===== config.mk =====
export PLATFORM = asap7
export DESIGN_NAME = char_demux5
export DESIGN_NICKNAME = d
export VERILOG_FILES = /design/src/rtl/char_demux_pkg.sv /design/src/rtl/char_demux5_rot_tick_gen.sv /design/src/rtl/char_demux5.sv
export SDC_FILE = /design/constraint.sdc
export NUM_CORES = 1
export LEC_CHECK = 0
export BUFFER_PORTS_ARGS = -buffer_cell BUFx2_ASAP7_75t_R
export CORE_MARGIN = 1.5
export CORE_UTILIZATION = 25
export CORNER = TC
export DETAILED_ROUTE_END_ITERATION = 10
export SLEW_MARGIN = 30
export SYNTH_ARGS = -nofsm -noshare
export SYNTH_HDL_FRONTEND = slang
export SYNTH_SLANG_ARGS = --single-unit

===== constraint.sdc =====
# times in ps, capacitances in fF
create_clock -name clk -period 250 [get_ports clk]
set_clock_uncertainty 5 [all_clocks]
set_input_delay 12.5 -clock clk [delete_from_list [all_inputs] [get_ports clk]]
set_output_delay 12.5 -clock clk [all_outputs]
set_load 1 [all_outputs]

===== src/rtl/char_demux_pkg.sv =====
// Shared types and constants for the five-slot character demultiplexer.
package char_demux_pkg;

    localparam int NUM_SLOTS = 5;
    localparam int CHAR_W    = 3;
    localparam int SEL_W     = 3;

    typedef enum logic [1:0] {
        S_LOAD   = 2'd0,
        S_ROTATE = 2'd1,
        S_CLEAR  = 2'd2
    } state_t;

    // Slot 0 occupies the most significant field of the flat bus.
    function automatic int slot_off(input int idx, input int cw);
        return (NUM_SLOTS - 1 - idx) * cw;
    endfunction

endpackage


===== src/rtl/char_demux5_rot_tick_gen.sv =====
// One-cycle tick every DIV cycles while run is high; the count restarts
// from zero whenever run drops, so no partial period is carried over.
module rot_tick_gen #(
    parameter int DIV = 4
) (
    input  logic clk,
    input  logic rst_n,
    input  logic run,
    output logic tick
);

    localparam int CW = (DIV > 2) ? $clog2(DIV) : 1;

    logic [CW-1:0] cnt;

    assign tick = run && (cnt == CW'(DIV - 1));

    always_ff @(posedge clk or negedge rst_n) begin
        if (!rst_n) begin
            cnt <= '0;
        end else if (!run || tick) begin
            cnt <= '0;
        end else begin
            cnt <= cnt + 1'b1;
        end
    end

endmodule


===== src/rtl/char_demux5.sv =====
// Five-slot registered character demultiplexer with addressed/auto-increment
// writes, sequential clear and optional rotation (CHAR_DEMUX_ROTATE_EN).
module char_demux5
    import char_demux_pkg::*;
#(
    parameter int CHAR_W  = char_demux_pkg::CHAR_W,
    parameter int ROT_DIV = 50_000_000
) (
    input  logic                          clk,
    input  logic                          rst_n,
    input  logic                          wr_valid,
    output logic                          wr_ready,
    input  logic [CHAR_W-1:0]             wr_char,
    input  logic [SEL_W-1:0]              wr_sel,
    input  logic                          auto_inc,
    input  logic                          rot_en,
    input  logic                          clear_req,
    output logic [NUM_SLOTS*CHAR_W-1:0]   slots,
    output logic [SEL_W-1:0]              wr_ptr,
    output logic                          err
);

    state_t            state_q, state_d;
    logic [CHAR_W-1:0] slot_q [NUM_SLOTS];
    logic [2:0]        clr_idx;
    logic              tick;
    logic              acc;
    logic              clr_done;
    logic [SEL_W-1:0]  tgt;
    logic              tgt_ok;

`ifdef CHAR_DEMUX_ROTATE_EN
    assign wr_ready = (state_q == S_LOAD);

    rot_tick_gen #(
        .DIV (ROT_DIV)
    ) u_tick (
        .clk   (clk),
        .rst_n (rst_n),
        .run   (state_q == S_ROTATE),
        .tick  (tick)
    );
`else
    localparam int unused_rot_div = ROT_DIV;
    logic unused_rot_en;

    assign unused_rot_en = rot_en;
    assign wr_ready      = (state_q != S_CLEAR);
    assign tick          = 1'b0;
`endif

    // A clear request in the same cycle drops any write.
    assign acc      = wr_valid && wr_ready && !clear_req;
    assign clr_done = (state_q == S_CLEAR) && (clr_idx == 3'd4);
    assign tgt      = auto_inc ? wr_ptr : wr_sel;
    assign tgt_ok   = (tgt < SEL_W'(NUM_SLOTS));

    always_comb begin
        state_d = state_q;
        case (state_q)
            S_LOAD: begin
                if (clear_req) begin
                    state_d = S_CLEAR;
`ifdef CHAR_DEMUX_ROTATE_EN
                end else if (rot_en) begin
                    state_d = S_ROTATE;
`endif
                end
            end
            S_ROTATE: begin
                if (clear_req) begin
                    state_d = S_CLEAR;
                end else if (!rot_en) begin
                    state_d = S_LOAD;
                end
            end
            S_CLEAR: begin
                if (clr_idx == 3'd4) begin
                    state_d = S_LOAD;
                end
            end
            default: state_d = S_LOAD;
        endcase
    end

    always_ff @(posedge clk or negedge rst_n) begin
        if (!rst_n) begin
            state_q <= S_LOAD;
            clr_idx <= '0;
            wr_ptr  <= '0;
            err     <= 1'b0;
        end else begin
            state_q <= state_d;
            clr_idx <= (state_q == S_CLEAR) ? clr_idx + 3'd1 : 3'd0;
            if (clr_done) begin
                wr_ptr <= '0;
                err    <= 1'b0;
            end else if (acc) begin
                if (auto_inc) begin
                    wr_ptr <= (wr_ptr == 3'd4) ? 3'd0 : wr_ptr + 3'd1;
                end else if (!tgt_ok) begin
                    err <= 1'b1;
                end
            end
        end
    end

    always_ff @(posedge clk or negedge rst_n) begin
        if (!rst_n) begin
            for (int k = 0; k < NUM_SLOTS; k++) begin
                slot_q[k] <= '0;
            end
        end else if (state_q == S_CLEAR) begin
            slot_q[clr_idx] <= '0;
        end else if (clear_req) begin
            // clear takes precedence over a coincident rotation step
        end else if (tick) begin
            for (int k = 0; k < NUM_SLOTS; k++) begin
                slot_q[k] <= slot_q[(k + 1) % NUM_SLOTS];
            end
        end else if (acc && tgt_ok) begin
            slot_q[tgt] <= wr_char;
        end
    end

    always_comb begin
        slots = '0;
        for (int k = 0; k < NUM_SLOTS; k++) begin
            slots[slot_off(k, CHAR_W) +: CHAR_W] = slot_q[k];
        end
    end

endmodule


# Word level (Yosys, flattened, before mapping)
# Cells that the tools add are included.
[op_classes]
addsub = 2
eq_ne = 11
n_reduce_logical = 15
bitwise_logic = 4
muxes = 23
order_cmp = 5
[op_table]
columns = ["operator", "count"]
rows = [
  ["$mux 15", 3],
  ["$mux 3", 8],
  ["$demux 3 s3", 2],
  ["$and 15x15->15", 1],
  ["$bwmux 15", 1],
  ["$not 15->15", 1],
  ["$ge 4x4->1 const B", 2],
  ["$lt 4x1->1 const B", 2],
  ["$mux 2", 4],
  ["$ne 2x2->1 const B", 4],
  ["$not 3->4", 2],
  ["$add 3x1->3 const B", 2],
  ["$eq 3x3->1 const B", 2],
  ["$logic_and 1x1->1", 6],
  ["$pmux 2 s3", 1],
  ["$reduce_and 3->1", 2],
  ["$reduce_bool 2->1", 3],
  ["$mux 1", 4],
  ["$ne 2x1->1 const B", 2],
  ["$reduce_and 2->1", 2],
  ["$lt 3x3->1 const B", 1],
  ["$ne 3x3->1 const B", 1],
  ["$eq 2x1->1 const B", 1],
  ["$eq 2x2->1 const B", 1],
  ["other kinds (2)", 2],
]
[word_totals]
in_bits = 12
output_inout_bits = 20
regBits = 24
elab_cells = 69

# Depth between registers and ports, before layout
# Gate-level depths: netlist of run 1.
[logic_depth]
depth_word = 10
mapped_depth = 7
depth_no_buf = 5

# Worst setup path before layout of run 1
# Ideal clock, no wire load.
[synth_path]
path_type = "reg-to-reg"
start = "register state_q[1]"
end = "register slot_q, in the netlist slots[12]"
setup_ps = 18.8
n_path_buf = 1
stages_incl_launch_ff = 7
arrival_time_ps = 226.1
setup_slack_ps = 0.1
cell_sequence = "DFFASRHQNx1 > INVx2 > OR3x1 > OR4x1 > BUFx6f > OAI21x1 > OA21x2"
[synth_between]
elab_chain_cells = 6
elab_cells_between_ends = 9
[synth_rtl]
columns = ["element", "line", "source"]
rows = [
  ["from (decl)", "char_demux5.sv:23", "state_t state_q, state_d;"],
  ["from (signal assigned)", "char_demux5.sv:93", "state_q <= state_d;"],
  ["$ne 2x2->1", "char_demux5.sv:48", "assign wr_ready = (state_q != S_CLEAR);"],
  ["$logic_and 1x1->1 (2 in a row)", "char_demux5.sv:53", "assign acc = wr_valid && wr_ready && !clear_req;"],
  ["$logic_and 1x1->1", "char_demux5.sv:121", "end else if (acc && tgt_ok) begin"],
  ["$reduce_bool 2->1 (no line)", "-", ""],
  ["$reduce_and 2->1 (no line)", "-", ""],
  ["to (signal, indexed assignment)", "char_demux5.sv:119", "slot_q[k] <= slot_q[(k + 1) % NUM_SLOTS];"],
  ["to (signal, indexed assignment)", "char_demux5.sv:122", "slot_q[tgt] <= wr_char;"],
  ["to (decl)", "char_demux5.sv:24", "logic [CHAR_W-1:0] slot_q [NUM_SLOTS];"],
]
# Several ways; a longest one is shown, not always the timed one.
# A chain may end at the register's enable or synchronous reset.

# Worst setup path after layout of run 1
[layout_path]
start = "register wr_ptr[0]"
end = "register slot_q, in the netlist slots[12]"
[layout_between]
elab_chain_cells = 10
elab_cells_between_ends = 15
[layout_rtl]
columns = ["element", "line", "source"]
rows = [
  ["from (decl)", "char_demux5.sv:19", "output logic [SEL_W-1:0] wr_ptr,"],
  ["from (signal assigned)", "char_demux5.sv:100", "wr_ptr <= (wr_ptr == 3'd4) ? 3'd0 : wr_ptr + 3'd1;"],
  ["$mux 3 *", "char_demux5.sv:55", "assign tgt = auto_inc ? wr_ptr : wr_sel;"],
  ["$not 3->4 (not written as such)", "char_demux5.sv:122", ""],
  ["$ge 4x4->1 (not written as such) or $lt 4x1->1 (tied branches)", "char_demux5.sv:122", ""],
  ["$logic_and 1x1->1 (not written as such)", "char_demux5.sv:122", ""],
  ["$mux 3 (not written as such)", "char_demux5.sv:122", ""],
  ["$demux 3 s3", "char_demux5.sv:122", ""],
  ["$bwmux 15", "char_demux5.sv:122", ""],
  ["$mux 15", "char_demux5.sv:121", ""],
  ["$mux 15", "char_demux5.sv:115", "end else if (clear_req) begin"],
  ["$mux 15", "char_demux5.sv:113", "end else if (state_q == S_CLEAR) begin"],
]
# Mark *: on every way between the ends. The rest lies on a longest branch, timed or not. The select of a mux whose other input is x is not followed.

==> results of run 1 <==
## flip-flops by register name, indices dropped and copies added, names as in the netlist
register / cells
clr_idx: 3
err: 1
slots: 15
state_q: 1
wr_ptr: 3
## metal layers
layer	up-vias	global-route usage [%]
M7	-	0
M6	0	0
M5	0	1.252
M4	11	1.215
M3	64	6.513
M2	837	9.057
M1	605	-
## through the flow
step / cell area, µm² / utilization, % / total power [µW]
2_1_floorplan: 20.32 / - / 298.7
3_3_place_gp: 24.87 / 32.91 / 368.6
3_5_place_dp: 24.87 / 32.91 / 369.9
4_1_cts: 26.10 / 34.53 / 435.1
5_1_grt: 26.20 / 34.66 / 451.1
6_report: 26.20 / 34.66 / 432.1
## cell families (layout without fill, tap and decap cells)
kind of cell	after synthesis	count (layout)	share of synthesized area, %
AOI/OAI and AO/OA	37	37	20.26
xor gates and xnor gates	2	2	1.657
buffers and inverters	27	80	7.304
DFF	23	23	45.03
other	1	23	0.2259
and+or+nand+nor	55	55	25.53
## cell usage after synthesis (all sizes together)
cell	number	area, µm²
INV	25	1.123
DFFASRHQN	23	8.719
NOR2	13	1.137
AO21	11	0.9623
AND3	10	0.8748
OA211	10	1.166
OA21	10	1.021
AND2	9	0.7873
NAND2	8	0.6998
OR2	6	0.5249
OAI21	4	0.4666
OR3	4	0.3499
OR4	3	0.3062
BUF	2	0.2916
AND4	1	0.1021
AO22	1	0.1312
AOI211	1	0.1750
NOR3	1	0.1604
TIEHI	1	0.04374
XNOR2	1	0.1604
XOR2	1	0.1604
## layout make-up
class,count,area [µm²],area share (%)
multi-input cells,94,9.200,35.11
clock buffers,4,0.4228,1.614
well taps,64,1.866,7.123
tie cells,23,1.006,3.840
repair buffers,51,3.864,14.75
flip-flops and latches,23,8.719,33.28
inverters,25,1.123,4.285
## path summary, 6_finish.rpt
path / endpoint / slack (ps) / startpoint / cells after the start
max: slots[12]$_DFFE_PN0P_ / 6 / wr_ptr[0]$_DFFE_PN0P_ / 5
min: slots[8]$_DFFE_PN0P_ / 5 / wr_char[2] / 4
max reg2reg: slots[12]$_DFFE_PN0P_ / 6 / wr_ptr[0]$_DFFE_PN0P_ / 5
min reg2reg: slots[13]$_DFFE_PN0P_ / 65 / slots[13]$_DFFE_PN0P_ / 2
max in group asynchronous: state_q[1]$_DFFE_PN0P_ / 200 / rst_n / 4
min in group asynchronous: slots[12]$_DFFE_PN0P_ / 12 / rst_n / 4
## worst max-delay path, delay by kind of cell (launching register included)
kind / cells / cell delay, ps
compound gates: 3 / 65
flops: 1 / 82
simple gates: 2 / 75
## power groups by stage
stage / Combinational, µW / Clock, µW / Sequential (µW)
2_1_floorplan: 144 / 0 / 155
3_3_place_gp: 220 / 0 / 149
3_5_place_dp: 220 / 0 / 150
4_1_cts: 224 / 64.9 / 146
5_1_grt: 237 / 66.6 / 148
6_report: 223 / 63.2 / 145
## timing repair
action | in CTS | in global routing
resized for setup | 0 | 1
setup endpoints to repair | 0 | 3
setup buffers | 0 | 1
endpoints found under the hold margin | 36 | 0
hold buffers | 11 | 0
==> results.ini, run 1 <==
[sta]
worstMarginPinSlew_ps = 102.7
timing.hold.ws_ps = 5.481
finalHoldViolCount = 0
maxSlewViolCount = 0
rsz0062_at_grt = false
fin_crit_sh_pct = 97.56
relSlewSlack_pct = 67.91
setup_ws_ps = 6.111
finalSetupTns_ps = 0
fin_crit_ps = 243.9
fmax_mhz = 4100
setup_viol = 0

[pwr]
internal_power_uw = 275.5
leakagePower_uw = 0.02063
power_frac_comb_pct = 51.7
p_clk_share_pct = 14.6
vdd_drop_max_v = 0.003342
p_sw_uw = 156.6
power_density_nw_per_um2 = 16490
pwr-share-seq_pct = 33.7
netSwitchingFraction_pct = 36.24

[cts]
cts_sinks = 23
clkTransAtPathRegs_ps = 41
cts_tree = built
cts_inserted_buffers = 3
clock_path_buffers = 2
h-tree-depth = 1
clockRootBuffer = BUFx2
clk_latency_ps = 50

[cells_and_area]
area_delta_synth_final_pct = 35.32
finalNonFillerCells = 284
drive_gt1_share_pct = 43.18
nNetsFinal = 233
layout_common_cells = BUFx2, INVx1, DFFASRHQNx1, TIEHIx1, NOR2x1
final_common_cell = BUFx2
fill_cells = 417
antennaDiodeCount = 0

[global_route]
grt_use_total_pct = 3.669
overflow = 0
grt_max_degree = 24
grt_pass1_vias = 1426
grt_pass1_wl_um = 660

[die]
start_util_pct = 25.62
dieArea_um2 = 139.2
pin_count = 32
rows = 32
core_area_um2 = 75.58
die_w_um = 11.80
die_y_um = 11.80

[synthesis]
ys_ff_latch = 23
yosysSeqAreaShare_pct = 45.03
syn_inst = 145
synth.distinct_cells = 22
syn_area_um2 = 19.36
syn_avg_cell_area_um2 = 0.1335
ys_warn_count = 1

[place]
pre_cts_ws_ps = 7.994
dpl.cell_count = 268
hpwl_um = 325.3
place_congestion = 0.5115
numPortBuffers = 30

[drt]
wl_per_cell_um = 1.454
viasPerCell = 5.342
dr.pass1.iters = 2
drt-m2-wl_um = 188
wl_um = 413
drc = 0
m4_length_um = 33
dr_wl_m3_um = 176
ant_nets = 0
drt_iter0_markers = 39
vias = 1517
top_layer_used = M5

[status]
status = finished clean

[hold_path]
hp-class = primary input to flop

[critical_path]
cpMostUsedCell = OA21x2
worstPathRequired_ps = 280
startpoint_type = flop
crit_fanout = 6
slowest_delay_ps = 82
crit_arrival_ps = 274
slowest_stage = DFFASRHQNx1
crit_chain = NAND2x1 -> OA21x2 -> OR4x2 -> OAI21x1 -> OA21x2
cp-end-kind = flop
critPathKind = flop to flop

[job]
drv_cap = 0

No activity file was read; power rests on OpenSTA's default activity.
==> run 2, diff against run 1 <==
--- a/config.mk
+++ b/config.mk
@@ -7,9 +7,11 @@
 export LEC_CHECK = 0
 export BUFFER_PORTS_ARGS = -buffer_cell BUFx2_ASAP7_75t_R
 export CORE_MARGIN = 1.5
-export CORE_UTILIZATION = 25
+export CORE_UTILIZATION = 49
 export CORNER = TC
+export CTS_BUF_LIST = BUFx4_ASAP7_75t_R BUFx8_ASAP7_75t_R BUFx16f_ASAP7_75t_R
 export DETAILED_ROUTE_END_ITERATION = 10
+export PLACE_DENSITY = 0.77
 export SLEW_MARGIN = 30
 export SYNTH_ARGS = -nofsm -noshare
 export SYNTH_HDL_FRONTEND = slang
==> run 2 against run 1 <==
Effect of this change: clock power shrank 12%; final cell count is 8.5% lower; routed wire length down 1.9%; clock-buffer cell count decreased by 1; critical path depth is the same; power fell by 2.6%; maximum frequency is 1.3% higher; sequential share of layout area is 1.3 points higher; critical path type unchanged; largest cell class unchanged.
==> results.ini, run 2 (synthesized netlist as in run 1, its figures left out) <==
[status]
status = finished clean

[cells_and_area]
final_common_cell = BUFx2
antennaDiodeCount = 0  ; unchanged
layout_common_cells = BUFx2, INVx1, DFFASRHQNx1, TIEHIx1, NOR2x1
finalInstanceArea_um2 = 25.21  ; -3.8%
nNetsFinal = 229  ; -1.7%
drive_gt1_share_pct = 42.13  ; -1.1 points
fill_cells = 197  ; -53%
area_delta_synth_final_pct = 30.20
largest_reg_flops = 15  ; unchanged

[place]
hpwl_um = 319.9  ; -1.7%
place_congestion = 0.5124  ; +0.18%
numPortBuffers = 30  ; unchanged
placedInstanceArea_um2 = 24.03  ; -3.4%

[hold_path]
hp-class = primary input to flop

[global_route]
grt_max_degree = 24  ; unchanged
use_m4_pct = 2.205  ; +0.99 points
gr-usage-m3_pct = 11.60  ; +5.1 points
grt_pass1_wl_um = 651  ; -1.4%
grt_pass1_vias = 1439  ; +0.91%
grt_use_total_pct = 5.718  ; +2.0 points
grt-busiest-layer = M2
overflow = 0  ; unchanged
use_m2_pct = 11.88  ; +2.8 points

[die]
rows = 22  ; -31%
core_area_um2 = 37.21  ; -51%
die_y_um = 9.286  ; -21%
die_w_um = 9.286  ; -21%
start_util_pct = 52.04  ; +26 points
dieArea_um2 = 86.23  ; -38%
pin_count = 32  ; unchanged

[cts]
clockRootBuffer = BUFx4
cts_setup_buffers = 0  ; unchanged
clkTransAtPathRegs_ps = 25  ; -16 ps
cts_inserted_buffers = 3  ; unchanged
cts_sinks = 23  ; unchanged
clk_latency_ps = 53  ; +3 ps
h-tree-depth = 1  ; unchanged
clock_path_buffers = 2  ; unchanged
cts_tree = built

[drt]
vias = 1561  ; +2.9%
drc = 0  ; unchanged
dr_wl_m3_um = 200  ; +14%
wl_um = 405  ; -1.9%
wl_per_cell_um = 1.558  ; +7.1%
viasPerCell = 6.004  ; +12%
m4_length_um = 36  ; +9.1%
drt_iter0_markers = 19  ; -51%
ant_nets = 0  ; unchanged
drt-m2-wl_um = 151  ; -20%
dr.pass1.iters = 2  ; unchanged

[sta]
finalHoldViolCount = 0  ; unchanged
relSlewSlack_pct = 67.96  ; about the same
fin_crit_ps = 240.8  ; -3.070 ps
fin_crit_sh_pct = 96.33  ; -1.2 points
setup_viol = 0  ; unchanged
rsz0062_at_grt = false
maxSlewViolCount = 0  ; unchanged
finalSetupTns_ps = 0  ; unchanged
fmax_mhz = 4152  ; +1.3%
worstMarginPinSlew_ps = 102.5  ; -0.1847 ps

[critical_path]
crit_fanout = 6  ; unchanged
critPathKind = flop to flop
worstPathRequired_ps = 282  ; +2 ps
crit_arrival_ps = 273  ; about the same
startpoint_type = flop
cp-end-kind = flop

[job]
drv_cap = 0  ; unchanged

[pwr]
power_density_nw_per_um2 = 16690  ; +1.2%
vdd_drop_max_v = 0.005247  ; +57%
leakagePower_uw = 0.01982  ; -3.9%

==> run 2: critical path, stage by stage (launching register included) <==
cell and delay [ps]:
DFFASRHQNx1 80, INVx1 32, NAND2x1 18, OA211x2 46
NAND2x1 20, AO21x1 23
==> run 2: worst paths after layout <==
| kind | from | end | slack [ps] | depth (start not counted) |
|---|---|---|---|---|
| max | wr_ptr[0]$_DFFE_PN0P_ | slots[6]$_DFFE_PN0P_ | 9 | 5 |
| min | wr_char[2] | slots[11]$_DFFE_PN0P_ | 6 | 4 |
| max reg2reg | wr_ptr[0]$_DFFE_PN0P_ | slots[6]$_DFFE_PN0P_ | 9 | 5 |
| min reg2reg | slots[12]$_DFFE_PN0P_ | slots[12]$_DFFE_PN0P_ | 67 | 2 |
| max in group asynchronous | rst_n | wr_ptr[2]$_DFFE_PN0P_ | 202 | 4 |
| min in group asynchronous | rst_n | slots[12]$_DFFE_PN0P_ | 12 | 4 |
==> run 2: per-stage QoR <==
| step | hold WS (ps) | total power (µW) | std cells | worst slack, ps | utilization, % |
|---|---|---|---|---|---|
| 2_1_floorplan | -13.66 | 298.7 | 167 | 0.09856 | - |
| 3_3_place_gp | 26.35 | 361.8 | 245 | 12.28 | 64.58 |
| 3_5_place_dp | 26.77 | 365.5 | 245 | 8.651 | 64.58 |
| 4_1_cts | 5.189 | 422.1 | 260 | 5.094 | 67.71 |
| 5_1_grt | 4.539 | 437.0 | 260 | 2.544 | 67.75 |
| 6_report | 5.642 | 420.8 | 260 | 9.180 | 67.75 |
==> run 2: power breakdown <==
group	switching, µW	internal (µW)	total, µW
Clock	32.9	22.9	55.8
Sequential	20.6	126	146
Combinational	102	117	219
==> run 2: layout make-up <==
cell class / count / area (µm²) / share of cell area (%)
multi-input cells: 94 / 9.200 / 36.50
flip-flops and latches: 23 / 8.719 / 34.59
repair buffers: 47 / 3.514 / 13.94
well taps: 44 / 1.283 / 5.090
inverters: 25 / 1.123 / 4.453
tie cells: 23 / 1.006 / 3.991
clock buffers: 3 / 0.3062 / 1.215
clock inverters: 1 / 0.05832 / 0.2313
==> run 2: timing repair <==
item	4_1_cts	5_1_grt
endpoints found under the setup margin	0	2
hold buffers	11	0
endpoints found under the hold margin	36	0
resized for setup	0	1
==> run 2: routing by layer <==
| layer | vias to the layer above | part of all wire [%] |
|---|---|---|
| M7 | - | 0 |
| M6 | 0 | 0 |
| M5 | 0 | 4.2 |
| M4 | 19 | 8.9 |
| M3 | 86 | 49 |
| M2 | 859 | 37 |
| M1 | 597 | - |
==> run 3, diff against run 2 <==
--- a/config.mk
+++ b/config.mk
@@ -5,13 +5,12 @@
 export SDC_FILE = /design/constraint.sdc
 export NUM_CORES = 1
 export LEC_CHECK = 0
-export BUFFER_PORTS_ARGS = -buffer_cell BUFx2_ASAP7_75t_R
-export CORE_MARGIN = 1.5
-export CORE_UTILIZATION = 49
+export CORE_UTILIZATION = 50
 export CORNER = TC
 export CTS_BUF_LIST = BUFx4_ASAP7_75t_R BUFx8_ASAP7_75t_R BUFx16f_ASAP7_75t_R
 export DETAILED_ROUTE_END_ITERATION = 10
-export PLACE_DENSITY = 0.77
+export DONT_BUFFER_PORTS = 1
+export PLACE_DENSITY = 0.7
 export SLEW_MARGIN = 30
 export SYNTH_ARGS = -nofsm -noshare
 export SYNTH_HDL_FRONTEND = slang
==> run 3 against run 2 <==
Effect of this change: final cell count fell by 6.5%; maximum frequency is 1.4% lower; global-route usage up 1.6 points; critical path type unchanged; critical endpoint is now wr_ptr[2]$_DFFE_PN0P_; largest power group unchanged; highest routed layer unchanged.
==> results.ini, run 3 (synthesized netlist as in run 1, its figures left out) <==
[status]
status = finished clean

[critical_path]
cpMostUsedCell = OA211x2
crit_chain = BUFx3 -> OR4x1 -> OA211x2 -> OA211x2
slowest_stage = DFFASRHQNx1
cp-end-kind = flop
crit_arrival_ps = 288  ; +15 ps
slowest_delay_ps = 68  ; -13 ps
startpoint_type = flop
critPathKind = flop to flop
crit_fanout = 8  ; +2
worstPathRequired_ps = 293  ; +11 ps
r2r-end = wr_ptr[2]$_DFFE_PN0P_
rr_worst_depth = 4  ; -1
r2r_setup_slack_ps = 6  ; -4 ps
r2r-start = state_q[1]$_DFFE_PN0P_

[die]
rows = 22  ; unchanged
start_util_pct = 52.95  ; +0.91 points
pin_count = 32  ; unchanged
core_area_um2 = 36.57  ; -1.7%
die_y_um = 8.222  ; -11%
dieArea_um2 = 67.60  ; -22%
die_w_um = 8.222  ; -11%

[hold_path]
worstHoldEndpoint = err$_DFFE_PN0P_
min_path_cells = 3  ; -1
hp-class = primary input to flop
hp-start = wr_sel[0]

[cells_and_area]
multi_input_area_um2 = 9.185  ; -0.16%
regArea_um2 = 8.719  ; unchanged
largest_reg_flops = 15  ; unchanged
layout_common_cells = INVx1, DFFASRHQNx1, TIEHIx1, BUFx2, NOR2x1
nNetsFinal = 212  ; -7.4%
fill_cells = 207  ; +5.1%
antennaDiodeCount = 0  ; unchanged
area_delta_synth_final_pct = 24.10
utilization_pct = 65.71  ; -2.0 points
drive_gt1_share_pct = 36.68  ; -5.4 points

[drt]
drt-m2-wl_um = 128  ; -15%
dr.pass1.iters = 2  ; unchanged
m4_length_um = 42  ; +17%
drc = 0  ; unchanged
vias = 1462  ; -6.3%
viasPerCell = 6.016  ; +0.21%
wl_per_cell_um = 1.535  ; -1.5%
drt_iter0_markers = 27  ; +8
dr_wl_m3_um = 185  ; -7.5%
ant_nets = 0  ; unchanged
wl_um = 373  ; -7.9%

[cts]
cts_tree = built
h-tree-depth = 1  ; unchanged
clock_path_buffers = 2  ; unchanged
cts_resized = 0  ; unchanged
cts_sinks = 23  ; unchanged
hold_buffers = 22  ; +11
clockRootBuffer = BUFx4
cts_setup_buffers = 0  ; unchanged
clkTransAtPathRegs_ps = 24  ; about the same
cts_inserted_buffers = 3  ; unchanged
clk_latency_ps = 53  ; about the same

[pwr]
power_density_nw_per_um2 = 16890  ; +1.2%
total_power_uw = 405.7  ; -3.6%
p_clk_share_pct = 14.9  ; +1.6 points
netSwitchingFraction_pct = 36.73  ; -0.11 points
vdd_drop_max_v = 0.005885  ; +12%
power_frac_comb_pct = 49.3  ; -2.6 points
pwr-share-seq_pct = 35.8  ; +1.0 points
leakagePower_uw = 0.01806  ; -8.9%
internal_power_uw = 256.7  ; -3.4%
p_sw_uw = 149.0  ; -3.9%

[place]
numPortBuffers = 0  ; -100%
place_congestion = 0.4987  ; -2.7%
hpwl_um = 279.1  ; -13%

[global_route]
use_m2_pct = 14.56  ; +2.7 points
grt_pass1_vias = 1423  ; -1.1%
use_m4_pct = 3.071  ; +0.87 points
grt_pass1_wl_um = 622  ; -4.5%
gr-usage-m3_pct = 15.16  ; +3.6 points
overflow = 0  ; unchanged
grt-busiest-layer = M3
grt_max_degree = 24  ; unchanged
grt_use_total_pct = 7.275  ; +1.6 points

[sta]
maxSlewViolCount = 0  ; unchanged
finalHoldViolCount = 0  ; unchanged
relSlewSlack_pct = 69.69  ; +1.7 points
finalSetupTns_ps = 0  ; unchanged
fin_crit_sh_pct = 97.74  ; +1.4 points
rsz0062_at_grt = false
fin_crit_ps = 244.3  ; +3.524 ps
fmax_mhz = 4093  ; -1.4%
worstMarginPinSlew_ps = 96.98  ; -5.535 ps
setup_viol = 0  ; unchanged

[job]
drv_cap = 0  ; unchanged

[run 3: cell count changes in the layout (fill, tap and decap cells not counted)]
cell   delta
BUFx2    -19
INVx2     -1
OR4x1     +1
OR4x2     -1
BUFx3     +2
BUFx4     +1
[run 3: stage by stage]
| step | worst slack [ps] | instances | cell area, µm² | hold slack [ps] |
|---|---|---|---|---|
| finish | 5.656 | 243 | 24.03 | 5.389 |
| global route | 0.3106 | 243 | 24.03 | 3.701 |
| CTS | 5.182 | 243 | 24.03 | 4.237 |
| detailed placement | 8.759 | 217 | 22.02 | -13.36 |
| global placement | 9.922 | 217 | 22.02 | -13.29 |
| floorplan | 0.09856 | 167 | 20.32 | -13.66 |
[run 3: worst max path at each step]
stage,to,slack [ps],start,cells past startpoint
floorplan,slots[12]$_DFFE_PN0P_,0.1,state_q[1]$_DFFE_PN0P_,6
global placement,wr_ptr[2]$_DFFE_PN0P_,10,state_q[1]$_DFFE_PN0P_,4
detailed placement,wr_ptr[2]$_DFFE_PN0P_,9,state_q[1]$_DFFE_PN0P_,4
CTS,wr_ptr[2]$_DFFE_PN0P_,5,state_q[1]$_DFFE_PN0P_,4
global route,wr_ptr[2]$_DFFE_PN0P_,0.3,state_q[1]$_DFFE_PN0P_,4
finish,wr_ptr[2]$_DFFE_PN0P_,6,state_q[1]$_DFFE_PN0P_,4
[run 3: cell type report]
cell class | instances | area share (%)
inverters | 25 | 4.672
tie cells | 23 | 4.187
well taps | 44 | 5.340
repair buffers | 30 | 9.587
multi-input cells | 94 | 38.23
flip-flops and latches | 23 | 36.29
clock buffers | 4 | 1.699
[run 3: metal layers]
metal | share of wire, % | vias up
M2 | 34 | 787
M5 | 4.6 | 0
M6 | 0 | 0
M3 | 50 | 91
M4 | 11 | 21
M7 | 0 | -
M1 | - | 563
[run 3: power groups by stage]
stage / combinational (µW) / clock (µW) / sequential [µW]
after floorplan: 144 / 0 / 155
after global placement: 185 / 0 / 147
after detailed placement: 187 / 0 / 148
after CTS: 200 / 61.8 / 145
after global routing: 211 / 65.1 / 147
final: 200 / 60.3 / 145
[run 3: worst max-delay path, delay by kind of cell, from the launching register on]
family	cells	cell delay, ps
and+or+nand+nor	1	53
DFF	1	68
AOI/OAI and AO/OA	2	86
buffers and inverters	1	28
